The PDK used here is IHP SG13G2 with a modified .lib file: the timing, capacitance and power values were changed, while the .lef, .gds and wire RC files are unchanged. All results below are for the modified .lib, and differ from what the original PDK gives.

$ cat config.mk
export PLATFORM = ihp-sg13g2
export DESIGN_NAME = muldiv_sequencer
export DESIGN_NICKNAME = d
export VERILOG_FILES = /design/src/rtl/muldiv_sequencer_pkg.sv /design/src/rtl/muldiv_sequencer_decoder.sv /design/src/rtl/muldiv_sequencer.sv
export SDC_FILE = /design/constraint.sdc
export NUM_CORES = 2
export LEC_CHECK = 0
export BUFFER_PORTS_ARGS = -buffer_cell sg13g2_buf_4
export CAP_MARGIN = 20
export CORE_ASPECT_RATIO = 1.25
export CORE_MARGIN = 25
export CORE_UTILIZATION = 42
export DETAILED_ROUTE_END_ITERATION = 8
export GPL_ROUTABILITY_DRIVEN = 0
export LIB_FILES = /design/modified/sg13g2_stdcell_typ_1p20V_25C.lib
export SYNTH_ARGS = -nofsm -noshare
export SYNTH_HDL_FRONTEND = slang
export SYNTH_SLANG_ARGS = --single-unit
$ cat constraint.sdc
create_clock -name clk -period 2.7 [get_ports clk]
set_clock_uncertainty 0.1 [all_clocks]
set_input_delay 0.135 -clock clk [delete_from_list [all_inputs] [get_ports clk]]
set_output_delay 0.135 -clock clk [all_outputs]
set_load 0.1 [all_outputs]
$ cat src/rtl/muldiv_sequencer_pkg.sv
// Shared encodings for the RV64M multiply/divide sequencer: opcodes, funct fields and FSM states.
package muldiv_sequencer_pkg;

    localparam logic [6:0] OPC_OP    = 7'b0110011;
    localparam logic [6:0] OPC_OP_32 = 7'b0111011;
    localparam logic [6:0] FUNCT7_M  = 7'b0000001;

    typedef enum logic [2:0] {
        F3_MUL    = 3'b000,
        F3_MULH   = 3'b001,
        F3_MULHSU = 3'b010,
        F3_MULHU  = 3'b011,
        F3_DIV    = 3'b100,
        F3_DIVU   = 3'b101,
        F3_REM    = 3'b110,
        F3_REMU   = 3'b111
    } m_funct3_e;

    typedef enum logic [1:0] {
        S_IDLE = 2'd0,
        S_CALC = 2'd1,
        S_DONE = 2'd2
    } state_e;

endpackage

$ cat src/rtl/muldiv_sequencer_decoder.sv
// Combinational M-extension decoder: classifies an instruction word into op kind and operand signedness.
module muldiv_sequencer_decoder
    import muldiv_sequencer_pkg::*;
(
    input  logic [31:0] insn,
    output logic        is_m,
    output logic        is_word,
    output logic        is_div,
    output logic        is_rem,
    output logic        is_high,
    output logic        sign_a,
    output logic        sign_b
);

    logic [6:0] opcode;
    logic [2:0] funct3;
    logic [6:0] funct7;
    logic       unused_fields;

    assign unused_fields = ^insn[24:15] ^ ^insn[11:7];

    always_comb begin
        opcode  = insn[6:0];
        funct3  = insn[14:12];
        funct7  = insn[31:25];
        is_word = (opcode == OPC_OP_32);
        // OP-32 only carries MULW and the four divide forms
        is_m    = (funct7 == FUNCT7_M) &&
                  ((opcode == OPC_OP) || (is_word && ((funct3 == F3_MUL) || funct3[2])));
        is_div  = funct3[2];
        is_rem  = funct3[2] & funct3[1];
        is_high = !funct3[2] && (funct3[1:0] != 2'b00);
        sign_a  = (funct3 == F3_MUL) || (funct3 == F3_MULH) || (funct3 == F3_MULHSU) ||
                  (funct3 == F3_DIV) || (funct3 == F3_REM);
        sign_b  = (funct3 == F3_MUL) || (funct3 == F3_MULH) ||
                  (funct3 == F3_DIV) || (funct3 == F3_REM);
    end

endmodule

$ cat src/rtl/muldiv_sequencer.sv
// Iterative RV64M multiply (shift-add) / divide (restoring) sequencer, one bit per cycle.
// Build option MULDIV_EARLY_OUT_EN: zero-operand ops skip CALC and complete the cycle after accept.
module muldiv_sequencer
    import muldiv_sequencer_pkg::*;
#(
    parameter int XLEN = 64
) (
    input  logic            clk,
    input  logic            reset,
    input  logic            flush,
    input  logic            in_valid,
    output logic            in_ready,
    input  logic [31:0]     insn,
    input  logic [XLEN-1:0] rs1,
    input  logic [XLEN-1:0] rs2,
    output logic            out_valid,
    input  logic            out_ready,
    output logic [XLEN-1:0] result,
    output logic            busy
);

    localparam int HW = XLEN / 2;
    localparam int CW = $clog2(XLEN);

    logic dec_is_m, dec_is_word, dec_is_div, dec_is_rem, dec_is_high, dec_sign_a, dec_sign_b;

    muldiv_sequencer_decoder u_dec (
        .insn    (insn),
        .is_m    (dec_is_m),
        .is_word (dec_is_word),
        .is_div  (dec_is_div),
        .is_rem  (dec_is_rem),
        .is_high (dec_is_high),
        .sign_a  (dec_sign_a),
        .sign_b  (dec_sign_b)
    );

    state_e          state_q;
    logic [CW-1:0]   cnt_q;
    logic [XLEN:0]   hi_q;
    logic [XLEN-1:0] lo_q, opnd_q, result_q;
    logic            word_q, div_q, rem_q, high_q, neg_q, out_valid_q;

    // Operand conditioning: W-ops see only the low half, magnitudes are zero-extended
    logic [XLEN-1:0] wmask, a_ext, b_ext, a_mag, b_mag;
    logic            a_neg, b_neg;

    always_comb begin
        wmask = dec_is_word ? {{HW{1'b0}}, {HW{1'b1}}} : {XLEN{1'b1}};
        a_ext = rs1 & wmask;
        b_ext = rs2 & wmask;
        a_neg = dec_sign_a & (dec_is_word ? rs1[HW-1] : rs1[XLEN-1]);
        b_neg = dec_sign_b & (dec_is_word ? rs2[HW-1] : rs2[XLEN-1]);
        a_mag = a_neg ? (({XLEN{1'b0}} - a_ext) & wmask) : a_ext;
        b_mag = b_neg ? (({XLEN{1'b0}} - b_ext) & wmask) : b_ext;
    end

    // One iteration of either algorithm over the {hi, lo} accumulator
    logic [XLEN:0]   sum, sh_hi, diff, hi_step;
    logic [XLEN-1:0] lo_step;

    always_comb begin
        sum   = hi_q + {1'b0, (lo_q[0] ? opnd_q : {XLEN{1'b0}})};
        sh_hi = {hi_q[XLEN-1:0], lo_q[XLEN-1]};
        diff  = sh_hi - {1'b0, opnd_q};
        if (div_q) begin
            if (diff[XLEN]) begin
                hi_step = sh_hi;
                lo_step = {lo_q[XLEN-2:0], 1'b0};
            end else begin
                hi_step = diff;
                lo_step = {lo_q[XLEN-2:0], 1'b1};
            end
        end else begin
            hi_step = {1'b0, sum[XLEN:1]};
            lo_step = {sum[0], lo_q[XLEN-1:1]};
        end
    end

    // Sign fix-up on the final iteration; a zero divisor forces the all-ones quotient,
    // while the remainder naturally restores rs1 after re-applying the dividend sign.
    logic [2*XLEN-1:0] prod, prod_s;
    logic [XLEN-1:0]   quo_s, rem_s, full_res, fix_res;
    logic [HW-1:0]     half_res;

    always_comb begin
        prod   = {hi_step[XLEN-1:0], lo_step};
        prod_s = neg_q ? ({(2*XLEN){1'b0}} - prod) : prod;
        quo_s  = neg_q ? ({XLEN{1'b0}} - lo_step) : lo_step;
        rem_s  = neg_q ? ({XLEN{1'b0}} - hi_step[XLEN-1:0]) : hi_step[XLEN-1:0];
        if (div_q) begin
            full_res = rem_q ? rem_s : ((opnd_q == {XLEN{1'b0}}) ? {XLEN{1'b1}} : quo_s);
            half_res = full_res[HW-1:0];
        end else begin
            full_res = high_q ? prod_s[2*XLEN-1:XLEN] : prod_s[XLEN-1:0];
            half_res = prod_s[XLEN-1:HW];
        end
        fix_res = word_q ? {{HW{half_res[HW-1]}}, half_res} : full_res;
    end

`ifdef MULDIV_EARLY_OUT_EN
    logic            early_hit;
    logic [XLEN-1:0] early_res;

    always_comb begin
        early_hit = dec_is_div ? (b_ext == {XLEN{1'b0}})
                               : ((a_ext == {XLEN{1'b0}}) || (b_ext == {XLEN{1'b0}}));
        early_res = {XLEN{1'b0}};
        if (dec_is_div) begin
            early_res = dec_is_rem ? (dec_is_word ? {{HW{rs1[HW-1]}}, rs1[HW-1:0]} : rs1)
                                   : {XLEN{1'b1}};
        end
    end
`endif

    logic [CW-1:0] last_cnt;
    assign last_cnt = word_q ? CW'(HW - 1) : CW'(XLEN - 1);

    always_ff @(posedge clk) begin
        if (reset) begin
            state_q     <= S_IDLE;
            cnt_q       <= '0;
            hi_q        <= '0;
            lo_q        <= '0;
            opnd_q      <= '0;
            result_q    <= '0;
            word_q      <= 1'b0;
            div_q       <= 1'b0;
            rem_q       <= 1'b0;
            high_q      <= 1'b0;
            neg_q       <= 1'b0;
            out_valid_q <= 1'b0;
        end else if (flush) begin
            state_q     <= S_IDLE;
            out_valid_q <= 1'b0;
        end else begin
            case (state_q)
                S_IDLE: begin
                    if (in_valid && dec_is_m) begin
                        cnt_q  <= '0;
                        hi_q   <= '0;
                        word_q <= dec_is_word;
                        div_q  <= dec_is_div;
                        rem_q  <= dec_is_rem;
                        high_q <= dec_is_high;
                        neg_q  <= dec_is_rem ? a_neg : (a_neg ^ b_neg);
                        if (dec_is_div) begin
                            lo_q   <= dec_is_word ? {a_mag[HW-1:0], {HW{1'b0}}} : a_mag;
                            opnd_q <= b_mag;
                        end else begin
                            lo_q   <= b_mag;
                            opnd_q <= a_mag;
                        end
`ifdef MULDIV_EARLY_OUT_EN
                        if (early_hit) begin
                            state_q     <= S_DONE;
                            result_q    <= early_res;
                            out_valid_q <= 1'b1;
                        end else begin
                            state_q <= S_CALC;
                        end
`else
                        state_q <= S_CALC;
`endif
                    end
                end
                S_CALC: begin
                    hi_q <= hi_step;
                    lo_q <= lo_step;
                    if (cnt_q == last_cnt) begin
                        state_q     <= S_DONE;
                        result_q    <= fix_res;
                        out_valid_q <= 1'b1;
                    end else begin
                        cnt_q <= cnt_q + CW'(1);
                    end
                end
                S_DONE: begin
                    if (out_ready) begin
                        state_q     <= S_IDLE;
                        out_valid_q <= 1'b0;
                    end
                end
                default: begin
                    state_q     <= S_IDLE;
                    out_valid_q <= 1'b0;
                end
            endcase
        end
    end

    assign in_ready  = (state_q == S_IDLE);
    assign busy      = (state_q != S_IDLE);
    assign out_valid = out_valid_q;
    assign result    = result_q;

endmodule
$ cat ihp-sg13g2_excerpts/config.mk
# From ihp-sg13g2/config.mk (excerpt)
# A value set with ?= is a default, which the design's own settings replace.
export DONT_USE_CELLS += \
sg13g2_lgcp_1 \
sg13g2_sighold \
sg13g2_slgcp_1 \
sg13g2_dfrbp_2
export IO_PLACER_V ?= Metal2
export IO_PLACER_H ?= Metal3
export CORE_MARGIN ?= 17.5
export PLACE_DENSITY ?= 0.65
export MIN_ROUTING_LAYER    ?= Metal2
export MAX_ROUTING_LAYER    ?= Metal5
$ cat ihp-sg13g2_excerpts/tech.lef
# From ihp-sg13g2/lef/sg13g2_tech.lef (excerpt)
LAYER Metal2
  TYPE ROUTING ;
  DIRECTION VERTICAL ;
  PITCH 0.48 ;
  WIDTH 0.20 ;
END Metal2
LAYER Metal3
  TYPE ROUTING ;
  DIRECTION HORIZONTAL ;
  PITCH 0.42 ;
  WIDTH 0.20 ;
END Metal3
LAYER Metal4
  TYPE ROUTING ;
  DIRECTION VERTICAL ;
  PITCH 0.48 ;
  WIDTH 0.20 ;
END Metal4
LAYER Metal5
  TYPE ROUTING ;
  DIRECTION HORIZONTAL ;
  PITCH 0.42 ;
  WIDTH 0.20 ;
END Metal5
# From ihp-sg13g2/lef/sg13g2_stdcell.lef (excerpt)
SITE CoreSite
  CLASS CORE ;
  SIZE 0.48 BY 3.78 ;
END CoreSite
$ cat ihp-sg13g2_excerpts/setRC.tcl
# From ihp-sg13g2/setRC.tcl (excerpt)
# Resistance in kohm and capacitance in pF, per um of wire. Final timing uses extracted values instead.
set_layer_rc -layer Metal2 -resistance 2.53519E-03 -capacitance 1.69121E-04
set_layer_rc -layer Metal3 -resistance 1.54329E-03 -capacitance 1.82832E-04
set_layer_rc -layer Metal4 -resistance 6.31424E-04 -capacitance 1.66454E-04
set_layer_rc -layer Metal5 -resistance 6.84051E-04 -capacitance 8.57431E-05
set_wire_rc -signal -resistance 2.07259E-03 -capacitance 1.73072E-04
set_wire_rc -clock -resistance 2.48603E-03 -capacitance 1.44812E-04
$ cat ihp-sg13g2_excerpts/modified/cells.lib
/* modified .lib (not the original values) */
/* An excerpt, not the whole library; the values are the modified ones that the flow read. It holds,
   for a selection of cell families, the type with the most total area after synthesis. Some cells
   of the worst setup path after synthesis are included. Delay tables are given for some arcs of
   that path, cut to the rows and columns near its slews and loads. Of an arc's conditions, only
   those that set its delay on the path are kept. Further tables are examples, with their first few
   index points only. Other cells, attributes and tables are omitted. */
/* /design/modified/sg13g2_stdcell_typ_1p20V_25C.lib (modified) */
library (sg13g2_stdcell_typ_1p20V_25C) {
  delay_model : table_lookup;
  capacitive_load_unit (1,pf);
  leakage_power_unit : "1pW";
  time_unit : "1ns";
  voltage_unit : "1V";
  input_threshold_pct_fall : 50;
  input_threshold_pct_rise : 50;
  nom_voltage : 1.2;
  output_threshold_pct_fall : 50;
  output_threshold_pct_rise : 50;
  slew_lower_threshold_pct_fall : 20;
  slew_lower_threshold_pct_rise : 20;
  slew_upper_threshold_pct_fall : 80;
  slew_upper_threshold_pct_rise : 80;
  power_lut_template (POWER_7x7ds1) {
    variable_1 : input_transition_time;
    variable_2 : total_output_net_capacitance;
  }
  lu_table_template (TIMING_DELAY_7x7ds1) {
    variable_1 : input_net_transition;
    variable_2 : total_output_net_capacitance;
  }
  power_lut_template (passive_POWER_7x1ds1) {
    variable_1 : input_transition_time;
  }
  cell (sg13g2_a21oi_1) {
    area : 9.072;
    cell_leakage_power : 123.635;
    pin (Y) {
      direction : "output";
      function : "!((A1*A2)+B1)";
      timing () {
        related_pin : "B1";
        timing_sense : negative_unate;
        timing_type : combinational;
        when : "(A1 * !A2)";
        cell_fall (TIMING_DELAY_7x7ds1) {
          index_1 ("0.0186, 0.0966, 0.174");
          index_2 ("0.001, 0.0234");
          values ( \
            "0.0182541, 0.0609695", \
            "0.0361198, 0.0988289", \
            "0.0456268, 0.127116" \
          );
        }
      }
    }
    pin (A1) {
      direction : "input";
      capacitance : 0.00313448;
    }
    pin (A2) {
      direction : "input";
      capacitance : 0.00317147;
    }
    pin (B1) {
      direction : "input";
      capacitance : 0.00299342;
    }
  }
  cell (sg13g2_and2_1) {
    area : 9.072;
    cell_leakage_power : 115.592;
    pin (X) {
      direction : "output";
      function : "(A*B)";
      timing () {
        related_pin : "A";
        timing_sense : positive_unate;
        timing_type : combinational;
        cell_rise (TIMING_DELAY_7x7ds1) {
          index_1 ("0.0186, 0.0966");
          index_2 ("0.001, 0.0234");
          values ( \
            "0.0470712, 0.0959082", \
            "0.0699259, 0.119454" \
          );
        }
      }
    }
    pin (A) {
      direction : "input";
      capacitance : 0.00269511;
    }
    pin (B) {
      direction : "input";
      capacitance : 0.00268829;
    }
  }
  cell (sg13g2_buf_1) {
    area : 7.2576;
    cell_leakage_power : 75.0156;
    pin (X) {
      direction : "output";
      function : "A";
    }
    pin (A) {
      direction : "input";
      capacitance : 0.00233129;
    }
  }
  cell (sg13g2_buf_4) {
    area : 14.5152;
    pin (X) {
      direction : "output";
      function : "A";
      timing () {
        related_pin : "A";
        timing_sense : positive_unate;
        timing_type : combinational;
        cell_rise (TIMING_DELAY_7x7ds1) {
          index_1 ("0.0186, 0.0966, 0.174");
          index_2 ("0.001, 0.0936");
          values ( \
            "0.0432262, 0.0893479", \
            "0.0686628, 0.115506", \
            "0.0866621, 0.135014" \
          );
        }
      }
    }
    pin (A) {
      direction : "input";
      capacitance : 0.00381321;
    }
  }
  cell (sg13g2_dfrbpq_1) {
    area : 48.9888;
    cell_leakage_power : 382.887;
    pin (Q) {
      direction : "output";
      function : "IQ";
      timing () {
        related_pin : "CLK";
        timing_sense : non_unate;
        timing_type : rising_edge;
        cell_rise (TIMING_DELAY_7x7ds1) {
          index_1 ("0.0186, 0.0966");
          index_2 ("0.001, 0.0234, 0.039");
          values ( \
            "0.112545, 0.15952, 0.190708", \
            "0.139596, 0.186985, 0.218256" \
          );
        }
      }
    }
    pin (CLK) {
      direction : "input";
      capacitance : 0.00279738;
      internal_power () {
        rise_power (passive_POWER_7x1ds1) {
          index_1 ("0.0186, 0.0966");
          values ( \
            "0.0112677, 0.0108737" \
          );
        }
      }
    }
    pin (D) {
      direction : "input";
      capacitance : 0.00143382;
    }
    pin (RESET_B) {
      direction : "input";
      capacitance : 0.00513753;
    }
    ff (IQ,IQN) {
      clear : "RESET_B'";
      clocked_on : "CLK";
      next_state : "D";
    }
  }
  cell (sg13g2_inv_1) {
    area : 5.4432;
    cell_leakage_power : 45.9923;
    pin (Y) {
      direction : "output";
      function : "!(A)";
      timing () {
        related_pin : "A";
        timing_sense : negative_unate;
        timing_type : combinational;
        cell_rise (TIMING_DELAY_7x7ds1) {
          index_1 ("0.0186, 0.0966");
          index_2 ("0.001, 0.0234, 0.039");
          values ( \
            "0.0156292, 0.0645216, 0.0973841", \
            "0.0302734, 0.096808, 0.13098" \
          );
        }
      }
    }
    pin (A) {
      direction : "input";
      capacitance : 0.00332624;
    }
  }
  cell (sg13g2_mux2_1) {
    area : 18.144;
    cell_leakage_power : 209.388;
    pin (X) {
      direction : "output";
      function : "(!S*A0)+(S*A1)";
      timing () {
        related_pin : "A0";
        timing_sense : positive_unate;
        timing_type : combinational;
        cell_rise (TIMING_DELAY_7x7ds1) {
          index_1 ("0.0186, 0.0966");
          index_2 ("0.001, 0.0234, 0.039");
          values ( \
            "0.0474351, 0.0898365, 0.116489", \
            "0.068758, 0.111359, 0.138069" \
          );
        }
      }
    }
    pin (A0) {
      direction : "input";
      capacitance : 0.00294738;
    }
    pin (A1) {
      direction : "input";
      capacitance : 0.00305769;
    }
    pin (S) {
      direction : "input";
      capacitance : 0.00535333;
    }
  }
  cell (sg13g2_nand2_1) {
    area : 7.2576;
    cell_leakage_power : 76.3709;
    pin (Y) {
      direction : "output";
      function : "!(A*B)";
    }
    pin (A) {
      direction : "input";
      capacitance : 0.00277049;
    }
    pin (B) {
      direction : "input";
      capacitance : 0.002859;
    }
  }
  cell (sg13g2_nand4_1) {
    area : 10.8864;
    pin (Y) {
      direction : "output";
      function : "!(A*B*C*D)";
      timing () {
        related_pin : "C";
        timing_sense : negative_unate;
        timing_type : combinational;
        cell_fall (TIMING_DELAY_7x7ds1) {
          index_1 ("0.0186, 0.0966");
          index_2 ("0.001, 0.0234, 0.039");
          values ( \
            "0.0411786, 0.133699, 0.197403", \
            "0.0545168, 0.149293, 0.213214" \
          );
        }
      }
    }
    pin (A) {
      direction : "input";
      capacitance : 0.00275619;
    }
    pin (B) {
      direction : "input";
      capacitance : 0.00288993;
    }
    pin (C) {
      direction : "input";
      capacitance : 0.00290791;
    }
    pin (D) {
      direction : "input";
      capacitance : 0.00287937;
    }
  }
  cell (sg13g2_nor2_1) {
    area : 7.2576;
    cell_leakage_power : 75.4604;
    pin (Y) {
      direction : "output";
      function : "!(A+B)";
      internal_power () {
        related_pin : "B";
        rise_power (POWER_7x7ds1) {
          index_1 ("0.0186, 0.0966");
          index_2 ("0.001, 0.0234, 0.039");
          values ( \
            "0.00236173, 0.00280347, 0.00280612", \
            "0.00227354, 0.00253567, 0.00257322" \
          );
        }
      }
    }
    pin (A) {
      direction : "input";
      capacitance : 0.00310149;
    }
    pin (B) {
      direction : "input";
      capacitance : 0.00297744;
    }
  }
  cell (sg13g2_nor4_2) {
    area : 21.7728;
    pin (Y) {
      direction : "output";
      function : "!(A+B+C+D)";
      timing () {
        related_pin : "A";
        timing_sense : negative_unate;
        timing_type : combinational;
        cell_rise (TIMING_DELAY_7x7ds1) {
          index_1 ("0.0186, 0.0966");
          index_2 ("0.001, 0.0468, 0.078");
          values ( \
            "0.0945234, 0.328197, 0.48492", \
            "0.116161, 0.350302, 0.507588" \
          );
        }
      }
    }
    pin (A) {
      direction : "input";
      capacitance : 0.00587406;
    }
    pin (B) {
      direction : "input";
      capacitance : 0.0058315;
    }
    pin (C) {
      direction : "input";
      capacitance : 0.0057855;
    }
    pin (D) {
      direction : "input";
      capacitance : 0.00564465;
    }
  }
  cell (sg13g2_o21ai_1) {
    area : 9.072;
    cell_leakage_power : 96.2464;
    pin (Y) {
      direction : "output";
      function : "!((A1+A2)*B1)";
      timing () {
        related_pin : "A2";
        timing_sense : negative_unate;
        timing_type : combinational;
        cell_rise (TIMING_DELAY_7x7ds1) {
          index_1 ("0.0186, 0.0966");
          index_2 ("0.001, 0.0234");
          values ( \
            "0.0479567, 0.177418", \
            "0.0720759, 0.206633" \
          );
        }
      }
      internal_power () {
        related_pin : "B1";
        rise_power (POWER_7x7ds1) {
          index_1 ("0.0186, 0.0966, 0.174");
          index_2 ("0.001, 0.0234");
          values ( \
            "0.00258921, 0.00337439", \
            "0.00235473, 0.00301353", \
            "0.00258143, 0.00279237" \
          );
        }
      }
    }
    pin (A1) {
      direction : "input";
      capacitance : 0.00320297;
    }
    pin (A2) {
      direction : "input";
      capacitance : 0.00317357;
    }
    pin (B1) {
      direction : "input";
      capacitance : 0.00304915;
    }
  }
  cell (sg13g2_or2_1) {
    area : 9.072;
    cell_leakage_power : 75.8307;
    pin (X) {
      direction : "output";
      function : "(A+B)";
    }
    pin (A) {
      direction : "input";
      capacitance : 0.00303656;
    }
    pin (B) {
      direction : "input";
      capacitance : 0.00282546;
    }
  }
  cell (sg13g2_or3_1) {
    area : 12.7008;
    pin (X) {
      direction : "output";
      function : "(A+B+C)";
      timing () {
        related_pin : "B";
        timing_sense : positive_unate;
        timing_type : combinational;
        cell_fall (TIMING_DELAY_7x7ds1) {
          index_1 ("0.0186, 0.0966");
          index_2 ("0.001, 0.0234");
          values ( \
            "0.0871128, 0.138104", \
            "0.106265, 0.157438" \
          );
        }
      }
    }
    pin (A) {
      direction : "input";
      capacitance : 0.0031909;
    }
    pin (B) {
      direction : "input";
      capacitance : 0.00310898;
    }
    pin (C) {
      direction : "input";
      capacitance : 0.00295579;
    }
  }
  cell (sg13g2_tiehi) {
    area : 7.2576;
    cell_leakage_power : 50.5175;
    pin (L_HI) {
      direction : "output";
      function : "1";
    }
  }
  cell (sg13g2_xnor2_1) {
    area : 14.5152;
    cell_leakage_power : 126.599;
    pin (Y) {
      direction : "output";
      function : "!(A^B)";
    }
    pin (A) {
      direction : "input";
      capacitance : 0.00646506;
    }
    pin (B) {
      direction : "input";
      capacitance : 0.00585156;
    }
  }
  cell (sg13g2_xor2_1) {
    area : 14.5152;
    pin (X) {
      direction : "output";
      function : "(A^B)";
      timing () {
        related_pin : "B";
        timing_sense : non_unate;
        timing_type : combinational;
        cell_fall (TIMING_DELAY_7x7ds1) {
          index_1 ("0.0186, 0.0966");
          index_2 ("0.001, 0.0234");
          values ( \
            "0.0199124, 0.068417", \
            "0.0348904, 0.0898263" \
          );
        }
      }
    }
    pin (A) {
      direction : "input";
      capacitance : 0.00660706;
    }
    pin (B) {
      direction : "input";
      capacitance : 0.00590595;
    }
  }
}
# results with the modified .lib
# Word-level counts from Yosys, hierarchy flattened
# Cells that the tools add are included.
# word_totals
inputBits,165
rom_bits,0
regBits,271
latch_bits,0
n_memories,0
ram_bits,0
out_inout_bits,67
# op_classes
eq_ne,14
shifts,0
bitwise_logic,10
multipliers,0
order_cmp,0
addsub,8
n_mux,38
reduce_logical,26
div_mod_pow,0
# op_table
operator,n
$mux W64,16
$and A64 B64 Y64,4
$sub A1 B64 Y64 const A,4
$mux W65,3
$pmux W65 S2,1
$mux W128,1
$pmux W64 S2,1
$sub A1 B128 Y128 const A,1
$add A65 B64 Y65,1
$sub A65 B64 Y65,1
$logic_not A64 Y1,1
$mux W32,1
$mux W6,3
$reduce_and A3 Y1,5
$eq A7 B6 Y1 const B,2
$pmux W6 S2,1
$logic_or A1 B1 Y1,8
$eq A7 B1 Y1 const B,1
$add A6 B1 Y6 const B,1
$eq A3 B3 Y1 const B,2
$eq A6 B6 Y1,1
$mux W1,6
$mux W2,3
$ne A2 B2 Y1 const B,3
17 further kinds,25

# Longest topological paths before layout
# depth
word_depth,11
ltp_mapped,34
depth_no_buf,20

# Hierarchy
# From an unflattened synthesis, not the netlist that was laid out.
# unflattened
hier_cells,6063
hier_area_um2,69324.0
# modules_own_cells
mod,cells_per_inst,area_each_um2,n_inst
muldiv_sequencer,6046,69164.3,1
muldiv_sequencer_decoder,17,159.7,1

# Least setup slack after synthesis
# No wires, ideal clock.
# synth_timing
kind,reg-to-reg
startpoint,register hi_q[10]
endpoint,register result_q[63] (netlist: result[63])
setup_slack_ps,161
setup_time_ps,87
stages_incl_launch_ff,33
t_arrival_ps,2353
t_required_ps,2513
path_cell_list,dfrbpq_1 buf_4 nor2b_1 a21oi_1 or3_1 a221oi_1 buf_1 and2_1 buf_8 nand4_1 buf_4 a21o_1 buf_4 a221oi_1 buf_4 buf_8 buf_16 nand2_2 a221oi_1 buf_2 nand4_1 nor4_2 nand4_1 buf_4 nor4_2 buf_4 nand4_1 buf_4 o21ai_1 xor2_1 a221oi_1 o21ai_1 a21oi_2
# synth_via
elab_chain_len,9
# synth_rtl
item,line_no,text
from (decl),muldiv_sequencer.sv:40,logic [XLEN:0] hi_q;
from (signal assigned),muldiv_sequencer.sv:168,hi_q <= hi_step;
$sub A65 B64 Y65,muldiv_sequencer.sv:65,"diff = sh_hi - {1'b0, opnd_q};"
$mux W1,muldiv_sequencer.sv:67,if (diff[XLEN]) begin
$mux W64,muldiv_sequencer.sv:66,if (div_q) begin
$sub A1 B64 Y64,muldiv_sequencer.sv:89,quo_s = neg_q ? ({XLEN{1'b0}} - lo_step) : lo_step;
$mux W64,muldiv_sequencer.sv:89,
$mux W64 (2 in a row),muldiv_sequencer.sv:92,full_res = rem_q ? rem_s : ((opnd_q == {XLEN{1'b0}}) ? {XLEN{1'b1}} : quo_s);
$mux W64 / $mux W32 (equally long branches),muldiv_sequencer.sv:91,if (div_q) begin
$mux W64 *,muldiv_sequencer.sv:98,"fix_res = word_q ? {{HW{half_res[HW-1]}}, half_res} : full_res;"
to (signal assigned),muldiv_sequencer.sv:172,result_q <= fix_res;
to (decl),muldiv_sequencer.sv:41,"logic [XLEN-1:0] lo_q, opnd_q, result_q;"
# Mark *: on every way between the ends. The rest lies on a longest branch, timed or not.
# A chain may end at the register's enable or synchronous reset.

# Final worst setup path
# layout_timing
startpoint,register opnd_q[45]
endpoint,register result_q[51] (netlist: result[51])
# layout_via
elab_chain_len,9
# layout_rtl
item,line_no,text
from (decl),muldiv_sequencer.sv:41,
from (signal assigned),muldiv_sequencer.sv:149,opnd_q <= b_mag;
from (signal assigned),muldiv_sequencer.sv:152,opnd_q <= a_mag;
$sub A65 B64 Y65,muldiv_sequencer.sv:65,
$mux W1,muldiv_sequencer.sv:67,
$mux W64,muldiv_sequencer.sv:66,
$sub A1 B64 Y64,muldiv_sequencer.sv:89,
$mux W64,muldiv_sequencer.sv:89,
$mux W64 (2 in a row),muldiv_sequencer.sv:92,
$mux W64 / $mux W32 (equally long branches),muldiv_sequencer.sv:91,
$mux W64 *,muldiv_sequencer.sv:98,
# Marked as above.

# The excerpt's cells in the synthesized netlist
# synth_cell_usage
cell_type,n,area_um2
dfrbpq_1,271,13276.0
o21ai_1,589,5343.4
nor2_1,675,4898.9
xnor2_1,326,4732.0
buf_1,649,4710.2
a21oi_1,498,4517.9
nand2_1,596,4325.5
xor2_1,192,2786.9
mux2_1,134,2431.3
inv_1,186,1012.4
and2_1,109,988.8
nand4_1,87,947.1
or2_1,88,798.3
or3_1,44,558.8
buf_4,31,450.0
nor4_2,17,370.1
tiehi,1,7.3
other types (26),1584,17369.4
all cells,6077,69524.4

# Cell delays on the worst setup path before layout
# No wires, ideal clock.
# synth_launch
kind,reg-to-reg
launch_clk_at_ns,0.0000
# synth_path_arcs
cell_type,arc,edge_in_out,in_slew_ns,output_load_pF,cell_delay_ns
dfrbpq_1,CLK->Q,rise->rise,0.0000,0.0040,0.1123
buf_4,A->X,rise->rise,0.0206,0.0284,0.0575
nor2b_1,B_N->Y,rise->rise,0.0276,0.0093,0.1055
a21oi_1,B1->Y,rise->fall,0.0800,0.0031,0.0377
or3_1,B->X,fall->fall,0.0331,0.0031,0.0954
a221oi_1,A2->Y,fall->rise,0.0236,0.0024,0.1088
buf_1,A->X,rise->rise,0.0818,0.0142,0.0705
and2_1,A->X,rise->rise,0.0416,0.0090,0.0713
buf_8,A->X,rise->rise,0.0364,0.0215,0.0443
nand4_1,D->Y,rise->fall,0.0153,0.0036,0.0535
buf_4,A->X,fall->fall,0.0473,0.0112,0.0509
a21o_1,A1->X,fall->fall,0.0152,0.0036,0.0806
(+9 left out),-,-,-,-,-
nor4_2,B->Y,fall->rise,0.0706,0.0057,0.1289
nand4_1,D->Y,rise->fall,0.0954,0.0036,0.0675
buf_4,A->X,fall->fall,0.0453,0.0360,0.0608
nor4_2,A->Y,fall->rise,0.0260,0.0040,0.1117
buf_4,A->X,rise->rise,0.0855,0.0208,0.0750
nand4_1,C->Y,rise->fall,0.0246,0.0036,0.0532
buf_4,A->X,fall->fall,0.0451,0.0152,0.0518
o21ai_1,A2->Y,fall->rise,0.0168,0.0060,0.0763
xor2_1,B->X,rise->fall,0.0792,0.0030,0.0364
a221oi_1,B1->Y,fall->rise,0.0254,0.0031,0.0959
o21ai_1,B1->Y,rise->fall,0.0906,0.0062,0.0622
a21oi_2,A2->Y,fall->rise,0.0492,0.0014,0.0517
# synth_capture
t_arrival_ns,2.3528
t_required_ns,2.5135
setup_slack_ns,0.1607

# results with the modified .lib
==> impl_metrics.toml <==
[floorplan]
fp.dieW_microns = 414
rows = 119
tap_cells = 0
dieArea_sq_um = 209000
io_pins = 232
start_util_pct = 42.5
core_sq_um = 163000
die_h_microns = 505

[yosys]
synth.area.top_cells = "dfrbpq_1, o21ai_1, nor2_1, xnor2_1, buf_1"
syn_avg_cell_area_sq_um = 11.4
synth_area_sq_um = 69500
synth.most_common_cell = "nor2_1"
synthTopCellsByCount = "nor2_1, buf_1, nand2_1, o21ai_1, a21oi_1"
synth_top_area_share_pct = 19.1
yosysTopAreaCell = "dfrbpq_1"
synthCells = 6077
yosys_warnings = 1
synth_seq_cells = 271
synthFlopType = "dfrbpq_1"
ys_types = 43
seq_area_frac_synth_pct = 19.1

[place]
place.port_buffers = 216
dp_hpwl_microns = 221000
place_ws_ns = -0.588

[cells_and_area]
fill_cells = 10100
seqCellArea_sq_um = 13300
syn_to_final_growth_pct = 20.7
drive_above_1_share_pct = 10.9
multi_input_area_sq_um = 49300
final_nets = 7480
antenna_cells = 0

[grt]
grt_overflow = 0
grt_pass1_vias = 45500
antenna_found_initial = 0
grt_pass1_wl_microns = 363000
grt_usage_pct = 15.4
grt_max_degree = 9

[power_and_ir_drop]
pwr-share-clk_pct = 43.7
powerDensity_nw_per_um2 = 140
vdd_drop_max_mv = 14.6
p_seq_share_pct = 47.5
cellInternalPower_mw = 9.68
p_leak_nw = 4570
comb_power_share_pct = 8.8
switching_power_mw = 2.03
p_sw_share_pct = 17.3

[critical_path]
r2r_cells = 32
crit_top_cell = "buf_2"
r2r-end = "result[51]$_SDFFE_PP0P_"
crit_path_end_kind = "flip-flop"
cp_max_fo = 7
startpoint = "opnd_q[45]$_SDFFE_PP0P_"
reg2reg_slack_ns = -0.25
slowest_delay_ns = 0.35
r2r-start = "opnd_q[45]$_SDFFE_PP0P_"
worstSetupPathType = "reg -> reg"
crit_required_ns = 2.68
arrival_ns = 2.93
start_kind = "flip-flop"
worst_path_max_delay_cell = "a221oi_1"

[detailed_routing]
vias = 50600
drt_iter0_drc = 5958
firstDrtPassIters = 5
drc = 0
via_per_inst = 6.91
ant_nets = 0
routed_wl_microns = 258000
wl_per_cell_microns = 35.2

[sta]
finalSetupViolCount = 61
tightest_slew_ns = 0.568
final.period_utilization_pct = 109
drv_slew = 0
slew_headroom_pct = 77.4
hold_ws_ns = 0.0701
max_freq_mhz = 339
finalWorstSetupSlack_ns = -0.250
rsz0062_at_grt = "true"
min_period_ns = 2.95
drv_fanout = 0
hold_violations = 0

[clock_network]
cts.sinks = 271
clockRootBuffer = "buf_16"
cts_tree = "built"
cts_max_path_buffers = 3
clock_latency_ns = 0.17
cts_made_buffers = 43
clkTransAtPathRegs_ns = 0.02
htreeDepth = 3

[worst_hold_path]
hold_depth = 3
worstHoldStart = "rs1[35]"
holdPathEnd = "opnd_q[35]$_SDFFE_PP0P_"
hp-class = "in -> reg"

[status]
violations = "negative setup slack"
status = "complete, but fails checks"

[run]
cap_violations = 0
-- layout by cell type (no fill, tap or decap), types with 58 or more instances in the layout --
| cell type | Yosys | layout |
|---|---|---|
| o21ai_1 | 589 | 589 |
| buf_4 | 31 | 266 |
| buf_8 | 17 | 58 |
| buf_2 | 107 | 205 |
| a22oi_1 | 187 | 187 |
| or2_1 | 88 | 88 |
| xor2_1 | 192 | 192 |
| a21o_1 | 91 | 90 |
| nor2_1 | 675 | 637 |
| a21oi_1 | 498 | 437 |
| nor3_1 | 168 | 154 |
| and2_1 | 109 | 107 |
| inv_1 | 186 | 183 |
| nand3_1 | 185 | 185 |
| mux2_1 | 134 | 131 |
| xnor2_1 | 326 | 326 |
| nor4_1 | 92 | 90 |
| nand4_1 | 87 | 87 |
| nor2b_1 | 175 | 165 |
| a21oi_2 | 2 | 63 |
| nand2b_1 | 182 | 182 |
| tiehi | 1 | 271 |
| dfrbpq_1 | 271 | 268 |
| a221oi_1 | 177 | 177 |
| buf_1 | 649 | 1188 |
| nand2_1 | 596 | 575 |
-- state kept, by name (all words and copies together) (netlist names) --
name / flops
lo_q: 64
rem_q: 1
cnt_q: 6
div_q: 1
neg_q: 1
state_q: 2
opnd_q: 64
out_valid: 1
hi_q: 65
word_q: 1
high_q: 1
result: 64
-- stage by stage --
stage          power [mW]  instance area [sq um]  cells  TNS [ns]  utilization (%)
3_5_place_dp         6.58                  79100   7129    -29.10             48.4
4_1_cts              11.7                  83100   7300    -10.53             50.9
3_3_place_gp         6.58                  79100   7129    -28.12             48.4
2_1_floorplan        6.18                  71500   6347         0                -
6_report             11.7                  83900   7320    -11.11             51.3
5_1_grt              11.9                  83900   7320    -23.88             51.3
-- layout make-up --
type                       count  share of cell area, %
tie                          271                   2.34
inverter                     191                   1.26
multi-input combinational   4809                   58.8
clock buffer                  50                   2.66
timing repair buffer        1728                   19.1
sequential                   271                   15.8
-- layer usage --
| metal | part of all wire, % | routed length [microns] | GRT usage, % | up-vias |
|---|---|---|---|---|
| Metal1 | - | - | - | 23200 |
| Metal2 | 43 | 112000 | 37.2 | 23500 |
| Metal3 | 39 | 99700 | 21.2 | 3805 |
| Metal4 | 17 | 44800 | 5.27 | 154 |
| Metal5 | 0.46 | 1200 | 0.112 | - |
-- critical path, delay by kind of cell (launching register included) --
family,cells,cell delay (ns)
flip-flops,1,0.17
AND/OR/NAND/NOR,11,0.79
AO/OA/AOI/OAI,9,1.07
buffers and inverters,12,0.73
-- worst max-delay path by stage --
stage	to
2_1_floorplan	result[63]$_SDFFE_PP0P_
5_1_grt	result[63]$_SDFFE_PP0P_
3_3_place_gp	result[51]$_SDFFE_PP0P_
3_5_place_dp	result[51]$_SDFFE_PP0P_
4_1_cts	result[59]$_SDFFE_PP0P_
6_report	result[51]$_SDFFE_PP0P_
-- power by group through the flow --
stage | Clock (mW) | Sequential [mW] | Combinational [mW]
2_1_floorplan | 0 | 5.59 | 0.589
6_report | 5.12 | 5.57 | 1.03
4_1_cts | 5.09 | 5.57 | 1.00
3_5_place_dp | 0 | 5.59 | 0.991
3_3_place_gp | 0 | 5.59 | 0.982
5_1_grt | 5.26 | 5.56 | 1.10
-- timing repair --
| action | CTS | global route |
|---|---|---|
| setup endpoints to repair | 67 | 69 |
| gates resized for setup | 168 | 111 |
| endpoints found under the hold margin | 6 | 0 |
| hold buffers | 7 | 0 |
| setup buffers | 132 | 53 |
| cloned | 0 | 0 |
| pin swaps | 149 | 129 |
-- cells by family after synthesis --
logic type / synth area share, %
xor+xnor: 10.8
other cells: 0.0104
simple gates: 33.0
mux: 3.61
compound gates: 22.5
buf+inv: 11.0
flops: 19.1
No activity file was read; power rests on OpenSTA's default activity.
